### config.mk
export PLATFORM = asap7
export DESIGN_NAME = cfg_lut_cell
export DESIGN_NICKNAME = d
export VERILOG_FILES = /design/src/rtl/cfg_lut_cell.sv
export SDC_FILE = /design/constraint.sdc
export NUM_CORES = 1
export LEC_CHECK = 0
export BUFFER_PORTS_ARGS = -buffer_cell BUFx2_ASAP7_75t_R
export CORE_ASPECT_RATIO = 1.1
export CORE_UTILIZATION = 45
export CORNER = TC
export DETAILED_ROUTE_END_ITERATION = 8
export PLACE_DENSITY_LB_ADDON = 0.12
export SKIP_CTS_REPAIR_TIMING = 1
export SYNTH_ARGS = -nofsm -noshare
export SYNTH_HDL_FRONTEND = slang
export SYNTH_SLANG_ARGS = --single-unit
### constraint.sdc
# times in ps, capacitances in fF
create_clock -name clock -period 320 [get_ports clock]
set_input_delay 32 -clock clock [delete_from_list [all_inputs] [get_ports clock]]
set_output_delay 32 -clock clock [all_outputs]
set_load 0.5 [all_outputs]
### src/rtl/cfg_lut_cell.sv
// cfg_lut_cell: K-input LUT cell with a serially loaded configuration chain,
// optional output register and inverter. Define LUT_CE_EN to add a register clock enable (ce).
`timescale 1ns/1ps
module cfg_lut_cell #(
    parameter int INPUTS = 4
) (
    input  logic              clock,
    input  logic              rst,
    input  logic              cfg_en,
    input  logic              cfg_in,
    output logic              cfg_out,
    output logic              cfg_done,
`ifdef LUT_CE_EN
    input  logic              ce,
`endif
    input  logic [INPUTS-1:0] in,
    output logic              out
);
    localparam int TT_BITS    = 1 << INPUTS;
    localparam int CONF_BITS  = TT_BITS + 2;
    localparam int REGSEL_BIT = TT_BITS;
    localparam int INV_BIT    = TT_BITS + 1;
    localparam int CW         = $clog2(CONF_BITS + 1);
    localparam logic [CW-1:0] CNT_FULL = CW'(CONF_BITS);
    localparam logic [CW-1:0] CNT_ONE  = CW'(1);

    generate
        if (INPUTS < 2 || INPUTS > 6) begin : g_bad_inputs
            $error("cfg_lut_cell: INPUTS must be in 2..6");
        end
    endgenerate

    typedef enum logic [1:0] {
        IDLE,
        LOADING,
        ACTIVE
    } state_t;

    state_t               r_state;
    logic [CW-1:0]        r_cnt;
    logic [CONF_BITS-1:0] r_conf;
    logic                 r_reg;

    logic [TT_BITS-1:0]   w_truth;
    logic                 w_lut;
    logic                 w_active;
    logic                 w_ce;

    assign w_truth  = r_conf[TT_BITS-1:0];
    assign w_lut    = w_truth[in];
    assign w_active = (r_state == ACTIVE);

`ifdef LUT_CE_EN
    assign w_ce = ce;
`else
    assign w_ce = 1'b1;
`endif

    // NOTE: sequential state uses <= so every register samples pre-edge values,
    // which is what makes the daisy chain shift exactly one bit per cell per edge.
    always_ff @(posedge clock or posedge rst) begin
        if (rst) begin
            r_conf <= '0;
        end else if (cfg_en) begin
            r_conf <= {cfg_in, r_conf[CONF_BITS-1:1]};
        end
    end

    // A load only counts as complete if cfg_en drops with the counter saturated.
    always_ff @(posedge clock or posedge rst) begin
        if (rst) begin
            r_state <= IDLE;
            r_cnt   <= '0;
        end else begin
            unique case (r_state)
                IDLE, ACTIVE: begin
                    if (cfg_en) begin
                        r_state <= LOADING;
                        r_cnt   <= CNT_ONE;
                    end
                end
                LOADING: begin
                    if (cfg_en) begin
                        if (r_cnt != CNT_FULL) begin
                            r_cnt <= r_cnt + CNT_ONE;
                        end
                    end else begin
                        r_state <= (r_cnt == CNT_FULL) ? ACTIVE : IDLE;
                    end
                end
                default: r_state <= IDLE;
            endcase
        end
    end

    // Cleared outside ACTIVE so the first registered output after a load is INV^0.
    always_ff @(posedge clock or posedge rst) begin
        if (rst) begin
            r_reg <= 1'b0;
        end else if (!w_active) begin
            r_reg <= 1'b0;
        end else if (w_ce) begin
            r_reg <= w_lut;
        end
    end

    // NOTE: give every always_comb output a default first so no path infers a latch.
    always_comb begin
        out = 1'b0;
        if (w_active) begin
            out = r_conf[INV_BIT] ^ (r_conf[REGSEL_BIT] ? r_reg : w_lut);
        end
    end

    assign cfg_out  = r_conf[0];
    assign cfg_done = w_active;

endmodule

### asap7_excerpts/config.mk
# Some lines of asap7/config.mk
# The design's config.mk overrides what is set with ?=.
export DONT_USE_CELLS          = *x1p*_ASAP7* *xp*_ASAP7*
export DONT_USE_CELLS          += SDF* ICG*
export IO_PLACER_H             ?= M4
export IO_PLACER_V             ?= M5
export PLACE_DENSITY ?= 0.60
export MIN_ROUTING_LAYER       ?= M2
export MIN_CLK_ROUTING_LAYER   ?= M4
export MAX_ROUTING_LAYER       ?= M7
### asap7_excerpts/tech.lef
# Some lines of asap7/lef/asap7_tech_1x_201209.lef
LAYER M2
  TYPE ROUTING ;
  DIRECTION HORIZONTAL ;
  WIDTH 0.018 ;
  PITCH 0.045 0.036 ;
END M2
LAYER M3
  TYPE ROUTING ;
  DIRECTION VERTICAL ;
  PITCH 0.036 ;
  WIDTH 0.018 ;
END M3
LAYER M4
  TYPE ROUTING ;
  DIRECTION HORIZONTAL ;
  PITCH 0.048 ;
  WIDTH 0.024 ;
END M4
LAYER M5
  TYPE ROUTING ;
  DIRECTION VERTICAL ;
  PITCH 0.048 ;
  WIDTH 0.024 ;
END M5
LAYER M6
  TYPE ROUTING ;
  DIRECTION HORIZONTAL ;
  PITCH 0.064 ;
  WIDTH 0.032 ;
END M6
LAYER M7
  TYPE ROUTING ;
  DIRECTION VERTICAL ;
  PITCH 0.064 ;
  WIDTH 0.032 ;
  TYPE ROUTING ;
  DIRECTION VERTICAL ;
END M7
# Some lines of asap7/lef/asap7sc7p5t_28_R_1x_220121a.lef
SITE asap7sc7p5t
  CLASS CORE ;
  SIZE 0.054 BY 0.270 ;
END asap7sc7p5t
### asap7_excerpts/setRC.tcl
# Some lines of asap7/setRC.tcl
# Resistance in kohm and capacitance in fF, per um of wire. Final timing uses extracted values instead.
set_layer_rc -layer M2 -resistance 4.62311E-02 -capacitance 1.84542E-01
set_layer_rc -layer M3 -resistance 3.63251E-02 -capacitance 1.53955E-01
set_layer_rc -layer M4 -resistance 2.03083E-02 -capacitance 1.89434E-01
set_layer_rc -layer M5 -resistance 1.93005E-02 -capacitance 1.71593E-01
set_layer_rc -layer M6 -resistance 1.18619E-02 -capacitance 1.76146E-01
set_layer_rc -layer M7 -resistance 1.25311E-02 -capacitance 1.47030E-01
set_wire_rc -signal -resistance 3.23151E-02 -capacitance 1.73323E-01
set_wire_rc -clock -resistance 5.13971E-02 -capacitance 1.44549E-01
### asap7_excerpts/cells.lib
/* Excerpt of the cell library that the flow read, with its values unchanged. Cells: for some kinds
   of gate, the type with the most instances after synthesis. Some cells of the worst setup path
   after synthesis are included. Delay tables are given for some arcs of that path, cut to the rows
   and columns near its slews and loads. Of an arc's conditions, only those that set its delay on
   the path are kept. Further tables are examples, with their first few index points only. Units and
   nominal conditions, the same in each file, are given once. Other cells, attributes and tables are
   omitted. */
/* asap7/lib/NLDM/asap7sc7p5t_AO_RVT_TT_nldm_211120.lib.gz */
library (asap7sc7p5t_AO_RVT_TT_nldm_211120) {
  delay_model : table_lookup;
  capacitive_load_unit (1,ff);
  leakage_power_unit : "1pW";
  time_unit : "1ps";
  voltage_unit : "1V";
  input_threshold_pct_fall : 50;
  input_threshold_pct_rise : 50;
  nom_temperature : 25;
  nom_voltage : 0.7;
  output_threshold_pct_fall : 50;
  output_threshold_pct_rise : 50;
  slew_lower_threshold_pct_fall : 10;
  slew_lower_threshold_pct_rise : 10;
  slew_upper_threshold_pct_fall : 90;
  slew_upper_threshold_pct_rise : 90;
  operating_conditions (PVT_0P7V_25C) {
    process : 1;
    temperature : 25;
    voltage : 0.7;
  }
  lu_table_template (delay_template_7x7_x1) {
    variable_1 : input_net_transition;
    variable_2 : total_output_net_capacitance;
  }
  cell (AO21x1_ASAP7_75t_R) {
    area : 0.08748;
    pin (Y) {
      direction : output;
      function : "(A1 * A2) + (B)";
      timing () {
        related_pin : "B";
        timing_sense : positive_unate;
        timing_type : combinational;
        when : "(!A1 * A2)";
        cell_fall (delay_template_7x7_x1) {
          index_1 ("5, 10");
          index_2 ("0.72, 1.44");
          values ( \
            "20.81, 23.8612", \
            "22.0584, 25.1099" \
          );
        }
      }
    }
    pin (A1) {
      direction : input;
      capacitance : 0.556025;
      rise_capacitance : 0.556025;
      fall_capacitance : 0.547479;
    }
    pin (A2) {
      direction : input;
      capacitance : 0.57002;
      rise_capacitance : 0.57002;
      fall_capacitance : 0.56961;
    }
    pin (B) {
      direction : input;
      capacitance : 0.570737;
      rise_capacitance : 0.56451;
      fall_capacitance : 0.570737;
    }
  }
  cell (AO221x1_ASAP7_75t_R) {
    area : 0.1458;
    pin (Y) {
      direction : output;
      function : "(A1 * A2) + (B1 * B2) + (C)";
      timing () {
        related_pin : "A2";
        timing_sense : positive_unate;
        timing_type : combinational;
        when : "(A1 * B1 * !B2 * !C)";
        cell_fall (delay_template_7x7_x1) {
          index_1 ("5, 10");
          index_2 ("0.72, 1.44, 2.88, 5.76");
          values ( \
            "29.4369, 33.0056, 38.9583, 49.2764", \
            "30.7324, 34.3262, 40.2662, 50.5874" \
          );
        }
      }
    }
    pin (A1) {
      direction : input;
      capacitance : 0.47191;
      rise_capacitance : 0.464921;
      fall_capacitance : 0.47191;
    }
    pin (A2) {
      direction : input;
      capacitance : 0.437606;
      rise_capacitance : 0.435392;
      fall_capacitance : 0.437606;
    }
    pin (B1) {
      direction : input;
      capacitance : 0.517836;
      rise_capacitance : 0.517645;
      fall_capacitance : 0.517836;
    }
    pin (B2) {
      direction : input;
      capacitance : 0.484954;
      rise_capacitance : 0.484954;
      fall_capacitance : 0.479405;
    }
    pin (C) {
      direction : input;
      capacitance : 0.481658;
      rise_capacitance : 0.475252;
      fall_capacitance : 0.481658;
    }
  }
  cell (AOI21x1_ASAP7_75t_R) {
    area : 0.11664;
    leakage_power () {
      value : 126.959;
    }
    pin (Y) {
      direction : output;
      function : "(!A1 * !B) + (!A2 * !B)";
    }
    pin (A1) {
      direction : input;
      capacitance : 1.11252;
      rise_capacitance : 1.09883;
      fall_capacitance : 1.11252;
    }
    pin (A2) {
      direction : input;
      capacitance : 0.963289;
      rise_capacitance : 0.963289;
      fall_capacitance : 0.962465;
    }
    pin (B) {
      direction : input;
      capacitance : 1.13437;
      rise_capacitance : 1.13437;
      fall_capacitance : 1.1324;
    }
  }
}
/* asap7/lib/NLDM/asap7sc7p5t_INVBUF_RVT_TT_nldm_220122.lib.gz */
library (asap7sc7p5t_INVBUF_RVT_TT_nldm_211120) {
  cell (INVx1_ASAP7_75t_R) {
    area : 0.04374;
    leakage_power () {
      value : 51.1588;
    }
    pin (Y) {
      direction : output;
      function : "!A";
    }
    pin (A) {
      direction : input;
      capacitance : 0.619928;
      rise_capacitance : 0.619928;
      fall_capacitance : 0.619647;
    }
  }
}
/* asap7/lib/NLDM/asap7sc7p5t_OA_RVT_TT_nldm_211120.lib.gz */
library (asap7sc7p5t_OA_RVT_TT_nldm_211120) {
  lu_table_template (delay_template_7x7_x1) {
    variable_1 : input_net_transition;
    variable_2 : total_output_net_capacitance;
  }
  cell (OA221x2_ASAP7_75t_R) {
    area : 0.23328;
    pin (Y) {
      direction : output;
      function : "(A1 * B1 * C) + (A1 * B2 * C) + (A2 * B1 * C) + (A2 * B2 * C)";
      timing () {
        related_pin : "A2";
        timing_sense : positive_unate;
        timing_type : combinational;
        when : "(!A1 * B1 * B2 * C)";
        cell_fall (delay_template_7x7_x1) {
          index_1 ("10, 20, 40, 80");
          index_2 ("1.44, 2.88");
          values ( \
            "37.7517, 41.6541", \
            "40.5661, 44.47", \
            "47.2234, 51.0662", \
            "59.3577, 63.369" \
          );
        }
      }
    }
    pin (A1) {
      direction : input;
      capacitance : 0.866054;
      rise_capacitance : 0.866054;
      fall_capacitance : 0.85751;
    }
    pin (A2) {
      direction : input;
      capacitance : 0.928107;
      rise_capacitance : 0.928107;
      fall_capacitance : 0.912086;
    }
    pin (B1) {
      direction : input;
      capacitance : 0.847594;
      rise_capacitance : 0.847594;
      fall_capacitance : 0.840203;
    }
    pin (B2) {
      direction : input;
      capacitance : 0.912555;
      rise_capacitance : 0.912555;
      fall_capacitance : 0.898038;
    }
    pin (C) {
      direction : input;
      capacitance : 0.898124;
      rise_capacitance : 0.897594;
      fall_capacitance : 0.898124;
    }
  }
}
/* asap7/lib/NLDM/asap7sc7p5t_SEQ_RVT_TT_nldm_220123.lib */
library (asap7sc7p5t_SEQ_RVT_TT_nldm_220123) {
  lu_table_template (delay_template_7x7) {
    variable_1 : input_net_transition;
    variable_2 : total_output_net_capacitance;
  }
  power_lut_template (passive_power_template_7x1) {
    variable_1 : input_transition_time;
  }
  cell (DFFASRHQNx1_ASAP7_75t_R) {
    area : 0.37908;
    leakage_power () {
      value : 288.555;
    }
    pin (QN) {
      direction : output;
      function : "IQN";
      timing () {
        related_pin : "CLK";
        timing_sense : non_unate;
        timing_type : rising_edge;
        cell_fall (delay_template_7x7) {
          index_1 ("5, 10");
          index_2 ("2.88, 5.76");
          values ( \
            "67.2161, 80.6453", \
            "68.9454, 82.3745" \
          );
        }
      }
    }
    pin (CLK) {
      direction : input;
      capacitance : 0.462899;
      rise_capacitance : 0.462899;
      fall_capacitance : 0.461096;
      internal_power () {
        when : "(!D * !RESETN * !SETN * !QN)";
        rise_power (passive_power_template_7x1) {
          index_1 ("5, 10");
          values ( \
            "0.267014, 0.264108" \
          );
        }
      }
    }
    pin (D) {
      direction : input;
      capacitance : 0.561679;
      rise_capacitance : 0.561679;
      fall_capacitance : 0.558755;
    }
    pin (RESETN) {
      direction : input;
      capacitance : 0.73979;
      rise_capacitance : 0.73979;
      fall_capacitance : 0.737324;
    }
    pin (SETN) {
      direction : input;
      capacitance : 1.07945;
      rise_capacitance : 1.07724;
      fall_capacitance : 1.07945;
    }
    ff (IQN,IQNN) {
      clear : "!SETN";
      clocked_on : "CLK";
      next_state : "!D";
      preset : "!RESETN";
    }
  }
}
/* asap7/lib/NLDM/asap7sc7p5t_SIMPLE_RVT_TT_nldm_211120.lib.gz */
library (asap7sc7p5t_SIMPLE_RVT_TT_nldm_211120) {
  lu_table_template (delay_template_7x7_x1) {
    variable_1 : input_net_transition;
    variable_2 : total_output_net_capacitance;
  }
  power_lut_template (power_template_7x7_x1) {
    variable_1 : input_transition_time;
    variable_2 : total_output_net_capacitance;
  }
  cell (AND2x2_ASAP7_75t_R) {
    area : 0.08748;
    leakage_power () {
      value : 149.786;
    }
    pin (Y) {
      direction : output;
      function : "(A * B)";
      internal_power () {
        related_pin : "B";
        rise_power (power_template_7x7_x1) {
          index_1 ("5, 10");
          index_2 ("1.44, 2.88");
          values ( \
            "0.175097, 0.183024", \
            "0.171715, 0.179555" \
          );
        }
      }
    }
    pin (A) {
      direction : input;
      capacitance : 0.483326;
      rise_capacitance : 0.483326;
      fall_capacitance : 0.470103;
    }
    pin (B) {
      direction : input;
      capacitance : 0.526322;
      rise_capacitance : 0.526025;
      fall_capacitance : 0.526322;
    }
  }
  cell (AND2x4_ASAP7_75t_R) {
    area : 0.1458;
    pin (Y) {
      direction : output;
      function : "(A * B)";
      timing () {
        related_pin : "A";
        timing_sense : positive_unate;
        timing_type : combinational;
        cell_fall (delay_template_7x7_x1) {
          index_1 ("10, 20, 40");
          index_2 ("2.88, 5.76");
          values ( \
            "21.0385, 24.1266", \
            "24.7494, 27.8549", \
            "31.4456, 34.5488" \
          );
        }
      }
    }
    pin (A) {
      direction : input;
      capacitance : 1.02282;
      rise_capacitance : 1.02282;
      fall_capacitance : 1.00014;
    }
    pin (B) {
      direction : input;
      capacitance : 0.986417;
      rise_capacitance : 0.98545;
      fall_capacitance : 0.986417;
    }
  }
  cell (OR3x1_ASAP7_75t_R) {
    area : 0.08748;
    pin (Y) {
      direction : output;
      function : "(A) + (B) + (C)";
      timing () {
        related_pin : "B";
        timing_sense : positive_unate;
        timing_type : combinational;
        cell_fall (delay_template_7x7_x1) {
          index_1 ("5, 10, 20");
          index_2 ("0.72, 1.44, 2.88");
          values ( \
            "27.4302, 31.0292, 36.947", \
            "28.5706, 32.1562, 38.094", \
            "30.9661, 34.5532, 40.4876" \
          );
        }
      }
    }
    pin (A) {
      direction : input;
      capacitance : 0.591509;
      rise_capacitance : 0.591509;
      fall_capacitance : 0.589412;
    }
    pin (B) {
      direction : input;
      capacitance : 0.553062;
      rise_capacitance : 0.541743;
      fall_capacitance : 0.553062;
    }
    pin (C) {
      direction : input;
      capacitance : 0.553348;
      rise_capacitance : 0.540973;
      fall_capacitance : 0.553348;
    }
  }
}
# Cells and area after synthesis, for the excerpt's cell types
[synth_cell_usage]
columns = ["lib_cell", "count", "total_area_um2"]
rows = [
  ["DFFASRHQNx1", 26, 9.856],
  ["AND2x2", 22, 1.925],
  ["INVx1", 17, 0.744],
  ["AOI21x1", 12, 1.400],
  ["AO21x1", 10, 0.875],
  ["OR3x1", 5, 0.437],
  ["AO221x1", 2, 0.292],
  ["OA221x2", 1, 0.233],
  ["AND2x4", 1, 0.146],
  ["types not in the excerpt (14)", 44, 4.403],
  ["total", 140, 20.310],
]

# Slew, load and delay along the worst setup path after synthesis
# No wires, ideal clock.
[synth_launch]
kind = "register -> output"
launch_clk_at_ps = 0.0
[synth_path_arcs]
columns = ["lib_cell", "pins", "edge_in_out", "input_transition_ps", "output_load_fF", "arc_delay_ps"]
rows = [
  ["DFFASRHQNx1", "CLK to QN", "rise to fall", 0.0, 2.98, 66.0],
  ["AND2x4", "A to Y", "fall to fall", 38.8, 0.57, 28.6],
  ["AO21x1", "B to Y", "fall to fall", 7.0, 0.44, 20.1],
  ["AO221x1", "A2 to Y", "fall to fall", 8.4, 2.12, 36.7],
  ["OA221x2", "A2 to Y", "fall to fall", 21.4, 1.65, 41.6],
  ["OR3x1", "B to Y", "fall to fall", 14.5, 0.82, 30.1],
  ["AOI211x1", "A1 to Y", "fall to rise", 12.7, 0.50, 13.9],
]
[synth_path_end]
arrival_ps = 237.0
t_required_ps = 288.0
setup_slack_ps = 51.0

==> qor.txt <==
Wire length on M2 = 140 um
Post-DR vias/cell = 5.67
Area after DPL = 23.3 um^2
Worst slew slack as a fraction of its limit = 33.3%
Horiz. Die Dim = 8.41 um
H-tree depth = 1
Clock-pin slew of the registers on the worst-case setup and hold paths = 43 ps
Via count of the first global-routing pass = 1252
Final setup margin = -25.4 ps
Cell with the biggest individual delay on the critical path = DFFASRHQNx1_ASAP7_75t_R
Wire length on M4 = 13 um
Die outline area = 76.0 um^2
Total number of yosys warnings = 1
RSZ-0062 raised after global routing = true
Netlist cell types = 23
Dominant cell type by area after synthesis = DFFASRHQNx1_ASAP7_75t_R
Largest regs = r_conf: 18 flops, r_cnt: 5 flops, r_state: 2 flops
Maximum achievable frequency = 2.90 GHz
Initial Utilization = 47.2%
Row count = 25
CTS buffer count = 3
Clock Skews = 4.65 ps
Area growth from synthesis to final layout = 21.1%
Placer Congestion = 0.478
Synthesized area per cell = 0.145 um^2
Clock sinks = 26
Final setup viols = 1
Drt initial violations = 16
Async set or reset register ratio after synthesis = 100%
Detailed Route WL = 319 um
Portion of the clock cycle consumed by the worst path in the final layout = 108%
Number of remaining DRC errors = 0
Violated checks = negative setup slack
Final ANT Viol Nets = 0
Count of boundary I/O pins = 11
Status = finished, violations left
GRT Residual Overflow = 0
Clock tree from TritonCTS = done
FF+latch count, synth = 26
Library cell used as clock root buffer = BUFx2_ASAP7_75t_R
Arrival time of the worst setup path = 313 ps
Wire length of the first global-routing pass = 547 um
Peak VDD IR = 2330 uV
Final core occ = 57.2%
Start-to-end type of the worst setup path = register to output pin
Final worst path period need = 345 ps
Transition at the pin with the smallest max-transition slack = 214 ps
Maximum clock path buffer count = 2
Area share of the leading cell type in the synthesized netlist = 48.5%
Gr usage total = 5.68%
Seq/Total Area, Yosys = 48.5%
Highest fanout seen on the critical path = 3
Total number of nets in the final design = 195
Crit-path cells = AND2x2 -> AO21x1 -> AO221x1 -> OA221x2 -> OR3x1 -> AOI211x1 -> BUFx3
Area of the core = 43.0 um^2
Antenna fix cells = 0
Reported leakage power = 17.7 nW
Flip-flop count of the largest register, all copies and words added = 18
Ys flop type = DFFASRHQNx1_ASAP7_75t_R
Hold Violations, Final = 0
Total number of vias = 1339
Fraction of final layout cells sized beyond drive strength 1 = 34.9%
Final count of pins violating max slew = 0
Total standard cell area after synthesis = 20.3 um^2
Placed wire-length estimate = 240 um
Detailed Routing Iterations Pass 1 = 3
Maximum cell stage delay along the critical path = 73 ps
Clock latency on the worst-skew pair = 50 ps
Die Y-Extent = 9.05 um
Setup slack at placement = 19.0 ps
Max-cap viol count = 0
Port bufs = 10
Main area contributors after synthesis = DFFASRHQNx1_ASAP7_75t_R (49%), AND2x2_ASAP7_75t_R (9.5%), AOI21x1_ASAP7_75t_R (6.9%), OA21x2_ASAP7_75t_R (6.0%), NAND2x1_ASAP7_75t_R (4.7%)
Finished layout cell area = 24.6 um^2
Pwr Density = 8920 nW/um^2
Maximum number of pins on one net before global-route repair = 27
Required time of the critical path = 288 ps
Wirelength per Cell = 1.35 um
Register with the most flip-flops = r_conf
Number of cells produced by synthesis = 140
Class of the most critical hold timing path = input pin to register
Startpoint class of the critical path = register
M3 wire len = 159 um
Critical Path End Type = output pin
-- report_power, final --
part / switching (mW) / total, mW / leakage [nW] / internal, mW
sequential: 0.0122 / 0.111 / 4.86 / 0.0993
combinational: 0.0279 / 0.0596 / 12.4 / 0.0317
clock: 0.0281 / 0.0484 / 0.443 / 0.0202
total: 0.0682 / 0.219 / 17.7 / 0.151
-- cell type report --
type                    count  area, um^2
clock buffers               4       0.394
repair buffers             22        1.78
multi-input cells          91        9.23
fillers                   240        18.4
inverters                  17       0.744
flip-flops and latches     26        9.86
well taps                  50        1.46
tie cells                  26        1.14
-- synth_stat cells (2+ instances only) --
cell type                number
AOI211x1_ASAP7_75t_R          2
OR3x1_ASAP7_75t_R             5
AO221x1_ASAP7_75t_R           2
DFFASRHQNx1_ASAP7_75t_R      26
OAI21x1_ASAP7_75t_R           3
AOI21x1_ASAP7_75t_R          12
AND4x1_ASAP7_75t_R            2
AND2x2_ASAP7_75t_R           22
OR2x2_ASAP7_75t_R             2
NOR2x1_ASAP7_75t_R            2
BUFx2_ASAP7_75t_R             4
OA21x2_ASAP7_75t_R           12
AO21x1_ASAP7_75t_R           10
NAND2x1_ASAP7_75t_R          11
INVx1_ASAP7_75t_R            17
-- path summary, 6_finish.rpt --
kind,start,to,slack [ps],cells past startpoint
max,r_conf[7],out,-25,7
min,cfg_in,r_conf[17],12,3
max reg2reg,r_state[1],r_cnt[3],53,6
min reg2reg,r_conf[10],r_conf[10],57,1
max in group asynchronous,rst,r_conf[4],254,2
min in group asynchronous,rst,r_conf[12],29,2
-- layout by cell type (no fill, tap or decap), drive strengths merged --
master / n
AOI21: 12
OAI22: 1
AND4: 2
DFFASRHQN: 26
NOR2: 2
AO22: 1
AND3: 1
OAI21: 3
OR2: 2
TIEHI: 26
INV: 17
OA21: 12
OR3: 5
NAND2: 11
AO221: 2
AND2: 23
OA221: 1
OA211: 1
BUF: 26
AO21: 10
AOI211: 2
-- through the flow --
step | power (mW) | cells | hold slack [ps] | TNS, ps
2_1_floorplan | 0.159 | 165 | 42.5 | 0
3_3_place_gp | 0.166 | 222 | 58.8 | 0
3_5_place_dp | 0.167 | 222 | 59.2 | 0
4_1_cts | 0.213 | 226 | -5.55 | -44.0
5_1_grt | 0.227 | 236 | 9.84 | -36.9
6_report | 0.219 | 236 | 12.5 | -25.4
-- cell families after synthesis --
kind of cell | after synthesis | synth area share (%)
compound gates | 45 | 25.2
buf+inv | 22 | 5.81
flops | 26 | 48.5
other cells | 1 | 0.215
simple gates | 46 | 20.2
-- worst max-delay path: cells and delay by family, from the launching register on --
family / cells / cell delay, ps
buf+inv: 1 / 21
simple gates: 2 / 59
compound gates: 4 / 111
flops: 1 / 73
-- per-layer routing --
layer	up-vias	part of all wire, %	GRT usage, %
M1	528	-	-
M2	770	44	13.1
M3	33	50	11.4
M4	8	4.1	1.40
M5	0	1.9	1.81
M6	0	0	0
M7	-	0	0
Power figures use the tool's default switching activity.
